[config.mk]
export PLATFORM = asap7
export DESIGN_NAME = keypad_scan
export DESIGN_NICKNAME = d
export VERILOG_FILES = /design/src/rtl/keypad_pkg.sv /design/src/rtl/keypad_scan_sync2.sv /design/src/rtl/keypad_scan.sv
export SDC_FILE = /design/constraint.sdc
export NUM_CORES = 1
export LEC_CHECK = 0
export BUFFER_PORTS_ARGS = -buffer_cell BUFx2_ASAP7_75t_R
export CORE_ASPECT_RATIO = 0.8
export CORE_MARGIN = 1
export CORE_UTILIZATION = 60
export CORNER = TC
export CTS_CLUSTER_SIZE = 24
export DETAILED_ROUTE_END_ITERATION = 7
export PLACE_DENSITY = 0.78
export SYNTH_ARGS = -nofsm -noshare
export SYNTH_HDL_FRONTEND = slang
export SYNTH_SLANG_ARGS = --single-unit
[constraint.sdc]
# times in ps, capacitances in fF
create_clock -name clk -period 730 [get_ports clk]
set_input_delay 73 -clock clk [delete_from_list [all_inputs] [get_ports clk]]
set_output_delay 73 -clock clk [all_outputs]
set_load 1 [all_outputs]
[src/rtl/keypad_pkg.sv]
// Shared types and constants for the 4x4 keypad scanner.
// Row drive patterns are active-low one-hot, row 0 in the MSB.
package keypad_pkg;

  typedef enum logic [1:0] {
    IDLE,
    PRESS_PEND,
    HELD,
    REL_PEND
  } kp_state_t;

  typedef enum logic [1:0] {
    NONE,
    SINGLE,
    MULTI
  } scan_cls_t;

  localparam logic [3:0] ROW0 = 4'b0111;
  localparam logic [3:0] ROW1 = 4'b1011;
  localparam logic [3:0] ROW2 = 4'b1101;
  localparam logic [3:0] ROW3 = 4'b1110;

  function automatic logic [3:0] row_drive(
    input logic [1:0] idx
  );
    logic [3:0] r;
    case (idx)
      2'd0:    r = ROW0;
      2'd1:    r = ROW1;
      2'd2:    r = ROW2;
      default: r = ROW3;
    endcase
    return r;
  endfunction

endpackage

[src/rtl/keypad_scan_sync2.sv]
// Generic two-flop synchronizer for asynchronous inputs.
// Reset value is a parameter so idle pulled-up lines stay inactive.
module sync2 #(
  parameter int           W       = 1,
  parameter logic [W-1:0] RST_VAL = '0
) (
  input  logic         clk,
  input  logic         rst,
  input  logic [W-1:0] i_d,
  output logic [W-1:0] o_q
);

  logic [W-1:0] r_s1;
  logic [W-1:0] r_s2;

  always_ff @(posedge clk) begin
    if (rst) begin
      r_s1 <= RST_VAL;
      r_s2 <= RST_VAL;
    end else begin
      r_s1 <= i_d;
      r_s2 <= r_s1;
    end
  end

  assign o_q = r_s2;

endmodule

[src/rtl/keypad_scan.sv]
// 4x4 matrix keypad scanner: rotating row drive, per-scan press map,
// anti-ghosting classification and press/release debounce FSM.
module keypad_scan
  import keypad_pkg::*;
#(
  parameter int SCAN_DIV       = 8192,
  parameter int DEBOUNCE_SCANS = 4
) (
  input  logic       clk,
  input  logic       rst,
  input  logic [3:0] col,
  output logic [3:0] row,
  output logic [3:0] key,
  output logic       key_valid,
  output logic       key_held
);

  localparam int DW = $clog2(SCAN_DIV);
  localparam int CW = $clog2(DEBOUNCE_SCANS + 1);
  localparam logic [DW-1:0] DIV_LAST = DW'(SCAN_DIV - 1);
  localparam logic [CW-1:0] CNT_THR = CW'(DEBOUNCE_SCANS);

  logic [3:0] w_col_s;
  logic [3:0] w_hits;
  logic       w_slot_end;

  logic [DW-1:0] r_div;
  logic [1:0]    r_ridx;
  logic [3:0]    r_row;
  logic          r_scan_done;
  logic [15:0]   r_map;

  sync2 #(
    .W       (4),
    .RST_VAL (4'hF)
  ) u_sync (
    .clk (clk),
    .rst (rst),
    .i_d (col),
    .o_q (w_col_s)
  );

  // col[3] is column 0, so reverse into column order
  assign w_hits = ~{w_col_s[0], w_col_s[1], w_col_s[2], w_col_s[3]};
  assign w_slot_end = (r_div == DIV_LAST);

  always_ff @(posedge clk) begin
    if (rst) begin
      r_div       <= '0;
      r_ridx      <= '0;
      r_row       <= ROW0;
      r_scan_done <= 1'b0;
      r_map       <= '0;
    end else begin
      r_scan_done <= w_slot_end && (r_ridx == 2'd3);
      if (w_slot_end) begin
        r_div  <= '0;
        r_ridx <= r_ridx + 2'd1;
        r_row  <= row_drive(r_ridx + 2'd1);
      end else begin
        r_div <= r_div + DW'(1);
      end
      if (r_scan_done) begin
        r_map <= '0;
      end else if (w_slot_end) begin
        r_map <= r_map | ({12'd0, w_hits} << {r_ridx, 2'b00});
      end
    end
  end

  logic [4:0] w_ones;
  logic [3:0] w_idx;
  scan_cls_t  w_cls;

  always_comb begin
    w_ones = '0;
    w_idx  = '0;
    for (int i = 0; i < 16; i++) begin
      if (r_map[i]) begin
        w_ones = w_ones + 5'd1;
        w_idx  = 4'(i);
      end
    end
    w_cls = MULTI;
    if (w_ones == 5'd0) begin
      w_cls = NONE;
    end else if (w_ones == 5'd1) begin
      w_cls = SINGLE;
    end
  end

  kp_state_t     r_state;
  logic [CW-1:0] r_cnt;
  logic [3:0]    r_cand;
  logic [3:0]    r_key;
  logic          r_valid;
  logic          r_held;
  logic [CW-1:0] w_cnt_inc;
  logic          w_same;
  logic          w_thr;

  assign w_cnt_inc = r_cnt + CW'(1);
  assign w_thr     = (w_cnt_inc == CNT_THR);
  assign w_same    = (w_cls == SINGLE) && (w_idx == r_cand);

  always_ff @(posedge clk) begin
    if (rst) begin
      r_state <= IDLE;
      r_cnt   <= '0;
      r_cand  <= '0;
      r_key   <= '0;
      r_valid <= 1'b0;
      r_held  <= 1'b0;
    end else begin
      r_valid <= 1'b0;
      if (r_scan_done) begin
        case (r_state)
          IDLE: begin
            if (w_cls == SINGLE) begin
              r_cand  <= w_idx;
              r_cnt   <= CW'(1);
              r_state <= PRESS_PEND;
            end
          end
          PRESS_PEND: begin
            if (!w_same) begin
              r_state <= IDLE;
            end else if (w_thr) begin
              r_key   <= r_cand;
              r_valid <= 1'b1;
              r_held  <= 1'b1;
              r_state <= HELD;
            end else begin
              r_cnt <= w_cnt_inc;
            end
          end
          HELD: begin
            // only a fully empty scan starts release
            if (w_cls == NONE) begin
              r_cnt   <= CW'(1);
              r_state <= REL_PEND;
            end
          end
          REL_PEND: begin
            if (w_cls != NONE) begin
              r_state <= HELD;
            end else if (w_thr) begin
              r_held  <= 1'b0;
              r_state <= IDLE;
            end else begin
              r_cnt <= w_cnt_inc;
            end
          end
          default: r_state <= IDLE;
        endcase
      end
    end
  end

  assign row       = r_row;
  assign key       = r_key;
  assign key_valid = r_valid;
  assign key_held  = r_held;

endmodule

Word level (Yosys, flattened, before mapping) --
Index checks and enable logic that the tools add are counted. Widths: inputs -> output; s select.
Storage, ports and cells: bits in registers 59, input bits 6, logic and storage cells 125
Operators by class: $add $sub $neg 18, equal/unequal tests 19, shift-type cells 1, muxes and demuxes 53, bitwise operators 5, reduce and logical (&&, ||, !) cells 16
Operators by type and width (count):
- $add 5x1->5 const B | 15
- $mux 5 | 15
- $mux 4 | 14
- $mux 2 | 8
- $or 16x16->16 | 1
- $shl 4x4->16 | 1
- $mux 3 | 5
- $add 13x1->13 const B | 1
- $eq 13x13->1 const B | 1
- $ne 2x2->1 const B | 6
- $pmux 3 s4 | 1
- $pmux 4 s3 | 1
- $reduce_and 5->1 | 2
- $eq 2x2->1 const B | 4
- $pmux 2 s4 | 1
- $mux 1 | 7
- $eq 2x1->1 const B | 3
- $logic_not 2->1 | 3
- $ne 3x3->1 const B | 2
- $reduce_and 6->1 | 1
- $eq 5x1->1 const B | 1
- $logic_not 5->1 | 1
- $eq 4x4->1 | 1
- $not 4->4 | 1
- 11 further kinds | 16

Longest topological paths before layout --
Gate-level depths: netlist of run 1.
word-level depth 38, depth in mapped cells 19, gate-level depth less buffers 15

Hierarchy --
Synthesis of run 1 repeated with hierarchy kept, for this count alone.
Second synthesis, totals: cell total of the unflattened synthesis 420, area total of the unflattened synthesis 53.013 um^2
By module, submodules not included:
- keypad_scan | instances 1, cells each 399, area each 49.485 um^2
- sync2 | instances 1, cells each 21, area each 3.528 um^2

Worst setup path before layout of run 1 --
No wires, ideal clock.
path type reg-to-reg, from register r_map[4], to register r_cand[3], setup time 20.1 ps, data arrival time 584.6 ps, required time 709.9 ps, setup slack 125.2 ps, stages on the path, launching flop included 19, buffers on the path 3, period minus slack after synthesis 604.8 ps, cell sequence DFFHQNx1 > BUFx6f > OR3x1 > OAI21x1 > AOI211x1 > OR3x1 > AO21x1 > AO21x1 > OA211x2 > XNOR2x1 > XNOR2x1 > OA211x2 > OR4x1 > AO22x2 > BUFx6f > OR4x1 > BUFx2 > NAND2x1 > OA211x2
On the way: longest elaborated chain between the ends 28, elaborated cells on any way between the ends 41, classes of those cells add/sub: 11; eq/ne: 2; mux: 26; reduce/logical: 2
RTL lines:
- from (decl) | line keypad_scan.sv:31 | logic [15:0] r_map;
- from (signal assigned) | line keypad_scan.sv:66 | r_map <= r_map | ({12'd0, w_hits} << {r_ridx, 2'b00});
- $mux 5 | line keypad_scan.sv:79 | if (r_map[i]) begin
- $add 5x1->5 | line keypad_scan.sv:80 | w_ones = w_ones + 5'd1;
- $mux 5 | line keypad_scan.sv:79
- $add 5x1->5 | line keypad_scan.sv:80
- $mux 5 | line keypad_scan.sv:79
- $add 5x1->5 | line keypad_scan.sv:80
- $mux 5 | line keypad_scan.sv:79
- $add 5x1->5 | line keypad_scan.sv:80
- [... 12 more ...]
- $mux 5 | line keypad_scan.sv:79
- $add 5x1->5 | line keypad_scan.sv:80
- $mux 5 | line keypad_scan.sv:79
- $eq 5x1->1 | line keypad_scan.sv:87 | end else if (w_ones == 5'd1) begin
- $mux 2 | line keypad_scan.sv:87
- $mux 2 | line keypad_scan.sv:85 | if (w_ones == 5'd0) begin
- $eq 2x1->1 | line keypad_scan.sv:119 | if (w_cls == SINGLE) begin
- $reduce_and 3->1 (no source line)
- to (signal assigned) | line keypad_scan.sv:120 | r_cand <= w_idx;
- to (decl) | line keypad_scan.sv:94 | logic [3:0] r_cand;
Several ways; a longest one is shown, not always the timed one. A chain may end at the register's enable or synchronous reset.

Worst setup path after layout of run 1 --
from register r_map[4], to register r_key[1], in the netlist key[1]
On the way: longest elaborated chain between the ends 29, elaborated cells on any way between the ends 43, classes of those cells add/sub: 11; eq/ne: 3; mux: 26; reduce/logical: 3
RTL lines:
- $mux 5 | line keypad_scan.sv:79
- $add 5x1->5 | line keypad_scan.sv:80
- $mux 5 | line keypad_scan.sv:79
- $add 5x1->5 | line keypad_scan.sv:80
- $mux 5 | line keypad_scan.sv:79
- $add 5x1->5 | line keypad_scan.sv:80
- $mux 5 | line keypad_scan.sv:79
- $add 5x1->5 | line keypad_scan.sv:80
- [... 13 more ...]
- $add 5x1->5 | line keypad_scan.sv:80
- $mux 5 | line keypad_scan.sv:79
- $eq 5x1->1 | line keypad_scan.sv:87
- $mux 2 | line keypad_scan.sv:87
- $mux 2 | line keypad_scan.sv:85
- $eq 2x1->1 | line keypad_scan.sv:104 | assign w_same = (w_cls == SINGLE) && (w_idx == r_cand);
- $logic_and 1x1->1 (*) | line keypad_scan.sv:104
- $reduce_and 4->1 (no source line) (*)
- to (signal assigned) | line keypad_scan.sv:129 | r_key <= r_cand;
- to (decl) | line keypad_scan.sv:95 | logic [3:0] r_key;
Mark *: on every way between the ends. The rest lies on a longest branch, timed or not.

==> flow_summary.toml, run 1 <==
[floorplanning]
die_w_um = 12.5
start_util_pct = 62.2
fp.dieArea_um2 = 129
core_um2 = 84.4
ios = 16
die_height_um = 10.4
num_rows = 30

[sta]
tightestPinTransition_ps = 148
setup_tns_ps = 0
period_minus_slack_ps = 671
maxSlewHeadroom_pct = 53.8
skew_ps = 6.60
rsz0062_at_grt = "no"
max_freq_mhz = 1490
fin_crit_sh_pct = 91.9
timing.final.ws_setup_ps = 59.4
slew_violations = 0
hold_viol_final = 0
hold_slack_ps = 26.4
setup_violations = 0

[global_routing]
overflow = 0
grt_usage_pct = 8.14
grt_pass1_wl_um = 1400
first_global_vias = 3113
grt_max_degree = 30

[clock_tree]
cts_resized = 0
cts_root_buffer = "BUFx2"
clk_latency_ps = 63
cts_setup_buffers = 0
clkSlewWorstSetupHoldPaths_ps = 35
ctsHtreeMaxLevel = 3
hold_buffers = 0
numCtsBuffers = 9
cts_tree = "done"
clock_path_buffers = 2
cts.sinks = 59

[setup_path]
critPathCaptureType = "flop"
worstPathRequired_ps = 790
cp.arrival_ps = 731
crit_slowest_cell = "DFFHQNx1"
cp_max_fo = 12
path_cells = "XNOR2x1 -> XNOR2x1 -> XOR2x2 -> OR4x1 -> AND5x2 -> AO21x1 -> OA211x2 -> XNOR2x1 -> XNOR2x1 -> OA211x2 -> OR4x1 -> AO22x2 -> OR5x1 -> AND2x2 -> OA21x2"
path_common_cell = "XNOR2x1"
critPathBufInv = 0
critPathKind = "reg2reg"
worstSetupPathDepth = 15
cpLargestDelayFamily = "simple AND/OR/NAND/NOR gates"
start_kind = "flop"
slowest_delay_ps = 94
ff2ff_path_depth = 15

[layout]
register_area_um2 = 17.2
final_cell_mix = "59 x DFFHQNx1, 42 x INVx1, 39 x NAND2x1, 36 x AO21x1, 35 x AND3x1"
drive_gt1_share_pct = 29.0
layout_commonest_cell = "DFFHQNx1"
n_antenna_cell = 0
layout.nets = 425
multiInputGateArea_um2 = 30.9
nFillCells = 427
syn_to_final_growth_pct = 3.97
stdcell_count = 484

[power]
p_leak_nw = 55.6
seqPwrFrac_pct = 56.1
p_per_area_nw_per_um2 = 3160
p_sw_share_pct = 24.0
comb_power_share_pct = 2.3
internal-power_uw = 131
vdd_drop_max_mv = 1.84
p_sw_uw = 41.4
power.clock.fraction_pct = 41.7

[routing]
vias = 3442
wl_per_cell_um = 1.67
drcViolationCount = 0
wl_um = 809
antenna_left = 0
via_per_inst = 7.11
dr.pass1.iters = 4
drt-initial-drc-count = 116

[worst_hold_path]
min_path_cells = 2
min_path_type = "in2reg"

[synthesis]
ys_types = 39
netlist_top_cells_area = "DFFHQNx1 33%, NAND2x1 6.5%, AO21x1 6.0%"
syn-cell-area_um2 = 52.5
synth_nets = 424
synth_seq_cells = 59
syn_avg_cell_area_um2 = 0.126
syn_inst = 418
yosysTopAreaCell = "DFFHQNx1"
yosysWarnings = 1
yosys.area.top_type_share_pct = 32.8
synth-seq-area-share_pct = 32.8

[status]
status = "finished clean"

[place]
numPortBuffers = 15
placed_cells = 468
pre_cts_ws_ps = 65.5
hpwl_um = 618
place_congestion = 0.557

[run]
maxCapViolations = 0
## flip-flops by register name, summed over array words and instances (netlist names), 2 cells and up
register     count
r_div           13
r_state          2
key              4
r_cnt            3
r_cand           4
u_sync.r_s1      4
r_ridx           2
row              4
u_sync.o_q       4
r_map           16
## per-layer routing
metal	share of wire (%)	routed length [um]	vias to the layer above	track usage, %
M1	-	-	1415	-
M2	44	354	1851	21.5
M3	46	371	155	14.1
M4	8.7	70	21	2.55
M5	1.6	13	0	1.88
M6	0	0	0	0
M7	0	0	-	0
## worst register-to-register path, stage delays in order (launching register included)
cell      delay (ps)
DFFHQNx1          94
XNOR2x1           41
XNOR2x1           29
XOR2x2            49
OR4x1             44
AND5x2            36
AO21x1            23
OA211x2           40
XNOR2x1           26
XNOR2x1           27
OA211x2           38
OR4x1             37
AO22x2            40
OR5x1             83
AND2x2            38
OA21x2            24
## per-stage QoR
stage                     total power, mW  instance area [um^2]  util, %
after floorplan                     0.104                  52.5        -
after global placement              0.105                  52.9     62.7
after detailed placement            0.105                  52.9     62.7
after CTS                           0.174                  54.6     64.7
after global routing                0.176                  54.6     64.7
final                               0.172                  54.6     64.7
## power by group through the flow
| stage | clock network [mW] | logic, mW | registers [mW] |
|---|---|---|---|
| global route | 0.0756 | 0.00417 | 0.0967 |
| CTS | 0.0730 | 0.00395 | 0.0967 |
| finish | 0.0719 | 0.00393 | 0.0967 |
| global placement | 0 | 0.00389 | 0.101 |
| floorplan | 0 | 0.00336 | 0.101 |
| detailed placement | 0 | 0.00394 | 0.101 |
## kinds of logic after synthesis
logic type      after synthesis  synth area share (%)
fa+ha+maj                     6                  1.53
simple gates                162                  28.5
xor+xnor                     31                  9.61
buf+inv                      68                  8.30
compound gates               92                  19.3
flops                        59                  32.8
## path summary, 6_finish.rpt
path	slack, ps	end	start
max	59	key[1]	r_map[4]
min	26	u_sync.r_s1[3]	col[3]
max reg2reg	59	key[1]	r_map[4]
min reg2reg	41	u_sync.o_q[1]	u_sync.r_s1[1]
## Yosys cell counts
cell type / instances
BUFx4f: 6
AND4x1: 7
AO21x2: 2
OR4x1: 6
AO211x2: 1
OAI21x1: 11
AND5x2: 1
OR4x2: 3
AO22x2: 1
MAJx2: 5
OR2x4: 1
OR2x2: 11
AO221x1: 1
AOI21x1: 6
OA211x2: 11
AOI211x1: 3
BUFx2: 15
AO222x2: 1
OAI22x1: 2
AO31x2: 1
OR5x1: 2
AO21x1: 36
XNOR2x2: 17
OA21x2: 13
XOR2x2: 9
XNOR2x1: 5
OA222x2: 1
BUFx6f: 5
AO32x1: 1
NAND2x1: 39
INVx1: 42
AND2x2: 12
AND3x1: 35
NAND3x1: 3
OR3x1: 25
NOR2x1: 17
AOI22x1: 1
DFFHQNx1: 59
MAJx3: 1
## cell type report
class,instances,area share [%]
multi-input cells,291,56.7
flip-flops and latches,59,31.5
inverters,42,3.37
repair buffers,16,2.16
clock buffers,12,2.43
clock inverters,4,0.641
well taps,60,3.21
No activity file was read; power rests on OpenSTA's default activity.
==> run 2, diff against run 1 <==
--- a/config.mk
+++ b/config.mk
@@ -8,11 +8,11 @@
 export BUFFER_PORTS_ARGS = -buffer_cell BUFx2_ASAP7_75t_R
 export CORE_ASPECT_RATIO = 0.8
 export CORE_MARGIN = 1
-export CORE_UTILIZATION = 60
+export CORE_UTILIZATION = 56
 export CORNER = TC
 export CTS_CLUSTER_SIZE = 24
 export DETAILED_ROUTE_END_ITERATION = 7
-export PLACE_DENSITY = 0.78
+export PLACE_DENSITY = 0.76
 export SYNTH_ARGS = -nofsm -noshare
 export SYNTH_HDL_FRONTEND = slang
 export SYNTH_SLANG_ARGS = --single-unit
==> constraint.sdc (replaced) <==
# times in ps, capacitances in fF
create_clock -name clk -period 580 [get_ports clk]
set_input_delay 58 -clock clk [delete_from_list [all_inputs] [get_ports clk]]
set_output_delay 58 -clock clk [all_outputs]
set_load 1 [all_outputs]
==> run 2 against run 1 <==
Compared with the run above:
- the flow now finishes with violations (negative setup slack)
- final cell count increased by 7.2%
- power increased by 37%
- largest cell class unchanged
- first-iteration DRC count decreased by 24%
- critical path type unchanged
- critical endpoint is now key[2]
- sequential cell count unchanged
- setup slack got worse by 72 ps
==> flow_summary.toml, run 2 (synthesis gave the netlist of run 1 again) <==
[clock_tree]
numCtsBuffers = 9
ctsHtreeMaxLevel = 3
cts_root_buffer = "BUFx4"
hold_buffers = 0
cts.sinks = 59
cts_tree = "done"
clk_latency_ps = 61
clkSlewWorstSetupHoldPaths_ps = 24
clock_path_buffers = 2

[setup_path]
worstPathRequired_ps = 639
cp.arrival_ps = 651
critPathCaptureType = "flop"
critPathKind = "reg2reg"
start_kind = "flop"
timing.rr.start = "r_map[3]"
crit_start = "r_map[3]"
cp_max_fo = 9

[routing]
dr.pass1.iters = 3
vias = 3581
antenna_left = 0
drcViolationCount = 0
m2_length_um = 382
drt-initial-drc-count = 88
wl_um = 848
via_per_inst = 6.90
wl_m3_um = 379
m4_length_um = 77
wl_per_cell_um = 1.63

[layout]
n_antenna_cell = 0
regMostFlops = "r_map"
reg_top3 = "r_map x16, r_div x13"
register_area_um2 = 17.2
multiInputGateArea_um2 = 31.2
syn_to_final_growth_pct = 11.1
stdcell_count = 519
final_cell_mix = "59 x DFFHQNx1, 42 x INVx1, 39 x NAND2x1, 36 x AO21x1, 34 x AND3x1"
layout.nets = 458
drive_gt1_share_pct = 34.4
fin_util_pct = 64.9
layout_commonest_cell = "DFFHQNx1"
largest_register_ffs = 16
nFillCells = 466

[sta]
setup_violations = 12
skew_ps = 4.48
tightestPinTransition_ps = 151
timing.final.ws_setup_ps = -12.7
setup_tns_ps = -88.3
rsz0062_at_grt = "yes"
period_minus_slack_ps = 593
maxSlewHeadroom_pct = 52.9
max_freq_mhz = 1690
hold_viol_final = 0
slew_violations = 0
hold_slack_ps = 16.3
fin_crit_sh_pct = 102

[status]
status = "complete, but fails checks"
failed_checks = "negative setup slack"

[floorplanning]
start_util_pct = 58.4
die_w_um = 12.8
num_rows = 31
ios = 16
fp.dieArea_um2 = 137
die_height_um = 10.7
core_um2 = 89.9

[global_routing]
first_global_vias = 3330
grt_busiest_layer = "M2"
grt_pass1_wl_um = 1460
grt_max_degree = 32
use_m3_pct = 14.2
grtUsagem2_pct = 21.0
m4_usage_pct = 2.56
overflow = 0
grt_usage_pct = 7.97

[worst_hold_path]
hp-start = "col[0]"
min_path_type = "in2reg"

[place]
numPortBuffers = 15
pre_cts_ws_ps = -14.2
hpwl_um = 651
place_congestion = 0.538
placed_cells = 494

[run]
maxCapViolations = 0

[power]
p_leak_nw = 64.2
vdd_drop_max_mv = 1.73
p_per_area_nw_per_um2 = 4050
==> run 2: area by class of cell <==
cell class / instances / share of cell area [%]
Inverter: 42 / 3.15
Timing Repair Buffer: 48 / 7.22
Sequential cell: 59 / 29.5
Clock inverter: 3 / 0.500
Tap cell: 62 / 3.10
Multi-Input combinational cell: 292 / 53.5
Clock buffer: 13 / 3.07
==> run 2: final timing paths <==
path	end	slack (ps)	cells past startpoint
worst max register to register	key[2]	-13	16
worst max-delay path	key[2]	-13	16
worst min register to register	u_sync.o_q[0]	46	1
worst min-delay path	u_sync.r_s1[0]	16	2
==> run 2: layer usage <==
| metal | up-vias | part of all wire, % |
|---|---|---|
| M3 | 172 | 45 |
| M7 | - | 0 |
| M2 | 1914 | 45 |
| M6 | 0 | 0 |
| M4 | 13 | 9.1 |
| M1 | 1482 | - |
| M5 | 0 | 1.1 |
==> run 2: where the power goes <==
group	internal, mW	total, mW	switching [mW]
combinational	0.00206	0.00496	0.00285
clock	0.0613	0.109	0.0478
sequential	0.121	0.122	0.00115
total	0.184	0.236	0.0518
==> run 2: through the flow <==
step	power, mW	cell area (um^2)
floorplan	0.131	52.5
global placement	0.132	55.2
detailed placement	0.132	55.2
CTS	0.237	57.8
global route	0.241	58.3
finish	0.236	58.3
==> run 2: critical path: stages, from the launching register on <==
cell and delay [ps]:
DFFHQNx1 64, XNOR2x1 30, XNOR2x1 30, XNOR2x2 48, OR4x2 45, AND5x2 29, AO21x1 23, OA211x2 41
XNOR2x1 25, XNOR2x1 27, OA211x2 36, OR4x1 38, AO22x2 31, OR5x1 45, BUFx6f 27, AND2x2 22
OA21x2 22
==> run 2: repair_timing <==
action | CTS | global route
resized for setup | 3 | 2
setup buffers | 3 | 5
pin swaps | 3 | 4
endpoints found under the setup margin | 12 | 15
gates cloned | 1 | 0
==> run 3, diff against run 2 <==
--- a/config.mk
+++ b/config.mk
@@ -6,7 +6,7 @@
 export NUM_CORES = 1
 export LEC_CHECK = 0
 export BUFFER_PORTS_ARGS = -buffer_cell BUFx2_ASAP7_75t_R
-export CORE_ASPECT_RATIO = 0.8
+export CORE_ASPECT_RATIO = 0.5
 export CORE_MARGIN = 1
 export CORE_UTILIZATION = 56
 export CORNER = TC
@@ -16,3 +16,4 @@
 export SYNTH_ARGS = -nofsm -noshare
 export SYNTH_HDL_FRONTEND = slang
 export SYNTH_SLANG_ARGS = --single-unit
+export TNS_END_PERCENT = 30
==> run 3 against run 2 <==
Compared with the run above:
- final cell count is 4.6% lower
- the run still ends with negative setup slack unresolved
- die area grew 1.6%
- clock power about the same
- non-clock buffer count down 11
- count of clock-buffer cells in the layout down 2
- highest routed layer unchanged
- first-iteration DRC count up 10%
- register-to-register slack gained 3 ps
- power is 0.40% lower
- clock skew decreased by 1.0 ps
- critical path depth is the same
==> flow_summary.toml, run 3 (synthesis gave the netlist of run 1 again) <==
[setup_path]
critPathKind = "reg2reg"
timing.rr.start = "r_map[3]"
start_kind = "flop"
reg2reg_to = "key[2]"
cp_max_fo = 9
ff2ff_path_depth = 16
worstPathRequired_ps = 637
critPathCapture = "key[2]"
crit_start = "r_map[3]"
critPathCaptureType = "flop"
rrSetupSlack_ps = -10
cp.arrival_ps = 647

[status]
failed_checks = "negative setup slack"
status = "complete, but fails checks"

[layout]
final_cell_area_um2 = 56.9
drive_gt1_share_pct = 32.8
regMostFlops = "r_map"
layout_commonest_cell = "DFFHQNx1"
syn_to_final_growth_pct = 8.36
final_cell_mix = "59 x DFFHQNx1, 42 x INVx1, 39 x NAND2x1, 36 x AO21x1, 34 x AND3x1"
reg_top3 = "r_map x16, r_div x13"
layout.nets = 446
largest_register_ffs = 16
n_antenna_cell = 0

[routing]
wl_per_cell_um = 1.80
antenna_left = 0
dr.pass1.iters = 4
via_per_inst = 7.32
wl_um = 892
vias = 3623
drt-initial-drc-count = 97
drcViolationCount = 0

[clock_tree]
clk_latency_ps = 61
ctsHtreeMaxLevel = 3
clock_path_buffers = 2
cts_root_buffer = "BUFx4"
cts.sinks = 59
cts_tree = "done"
clkSlewWorstSetupHoldPaths_ps = 23
numCtsBuffers = 9
hold_buffers = 0

[global_routing]
first_global_vias = 3409
grt_pass1_wl_um = 1460
overflow = 0
grt_usage_pct = 7.99
grt_max_degree = 34

[floorplanning]
die_w_um = 15.7
die_height_um = 8.85
fp.dieArea_um2 = 139
core_um2 = 92.2
num_rows = 25
start_util_pct = 56.9
ios = 16

[sta]
period_minus_slack_ps = 590
max_freq_mhz = 1700
rsz0062_at_grt = "yes"
skew_ps = 3.44
fin_crit_sh_pct = 102
slew_violations = 0
setup_violations = 11
timing.final.ws_setup_ps = -9.94
hold_viol_final = 0
maxSlewHeadroom_pct = 27.5
tightestPinTransition_ps = 232

[power]
p_per_area_nw_per_um2 = 4130
power.total_uw = 235
comb_power_share_pct = 2.1
power.clock.fraction_pct = 46.0
seqPwrFrac_pct = 51.9
p_sw_share_pct = 23.4
p_sw_uw = 55.0
internal-power_uw = 180
vdd_drop_max_mv = 1.73
p_leak_nw = 62.0

[worst_hold_path]
min_path_type = "in2reg"

[place]
place_area_um2 = 54.6
numPortBuffers = 15
place_congestion = 0.582
hpwl_um = 678

[run]
maxCapViolations = 0
[run 3: cell count changes in the layout (fill, tap and decap cells not counted), sizes merged]
cell	previous run	this run
XOR2	10	9
INV	45	47
BUF	61	48
[run 3: worst min-delay path by stage]
stage | to | depth (start not counted) | startpoint | slack (ps)
3_5_place_dp | u_sync.o_q[3] | 1 | u_sync.r_s1[3] | 46
3_3_place_gp | u_sync.o_q[2] | 1 | u_sync.r_s1[2] | 46
2_1_floorplan | u_sync.o_q[0] | 1 | u_sync.r_s1[0] | 46
6_report | u_sync.r_s1[3] | 2 | col[3] | 18
4_1_cts | u_sync.r_s1[3] | 2 | col[3] | 17
5_1_grt | u_sync.r_s1[0] | 2 | col[0] | 15
[run 3: worst max-delay path, cell delays in order (launching register included)]
cell and delay [ps]:
DFFHQNx1 65, XNOR2x1 31, XNOR2x1 29, XNOR2x2 48, OR4x2 44, AND5x2 28
AO21x1 24, OA211x2 42, XNOR2x1 26, XNOR2x1 27, OA211x2 38, OR4x1 38
AO22x2 31, OR5x1 42, BUFx6f 25, AND2x2 21, OA21x2 23
[run 3: layer usage]
layer | global-route usage, % | wire [um] | vias up
M1 | - | - | 1456
M2 | 17.2 | 348 | 1965
M3 | 17.3 | 461 | 181
M4 | 2.02 | 67 | 21
M5 | 1.82 | 15 | 0
M6 | 0 | 0 | 0
M7 | 0 | 0 | -
[run 3: layout make-up]
cell class	count	area [um^2]
Fill cell	462	35.3
Multi-Input combinational cell	291	31.0
Sequential cell	59	17.2
Timing Repair Buffer	37	3.37
Inverter	42	1.84
Clock buffer	11	1.56
Tap cell	50	1.46
Clock inverter	5	0.496
[run 3: repair_timing]
action | CTS | global route
setup buffers | 1 | 0
pin swaps | 2 | 2
setup endpoints to repair | 13 | 15
gates resized for setup | 3 | 1
cloned | 0 | 0
[run 3: through the flow]
step | util (%) | cells | setup TNS [ps] | hold WS [ps] | setup slack, ps
final | 61.7 | 495 | -85.2 | 17.7 | -9.94
after global routing | 61.7 | 495 | -260 | 14.8 | -23.0
after CTS | 61.6 | 495 | -76.3 | 16.9 | -9.35
after detailed placement | 59.2 | 478 | -99.8 | 46.1 | -15.0
after global placement | 59.2 | 478 | -13.7 | 45.7 | -3.28
after floorplan | - | 418 | -128 | 45.7 | -17.0
[run 3: power by group through the flow]
stage	clock network (mW)	logic [mW]	registers, mW
2_1_floorplan	0	0.00421	0.127
3_3_place_gp	0	0.00489	0.127
3_5_place_dp	0	0.00500	0.127
4_1_cts	0.109	0.00502	0.122
5_1_grt	0.112	0.00524	0.122
6_report	0.108	0.00498	0.122
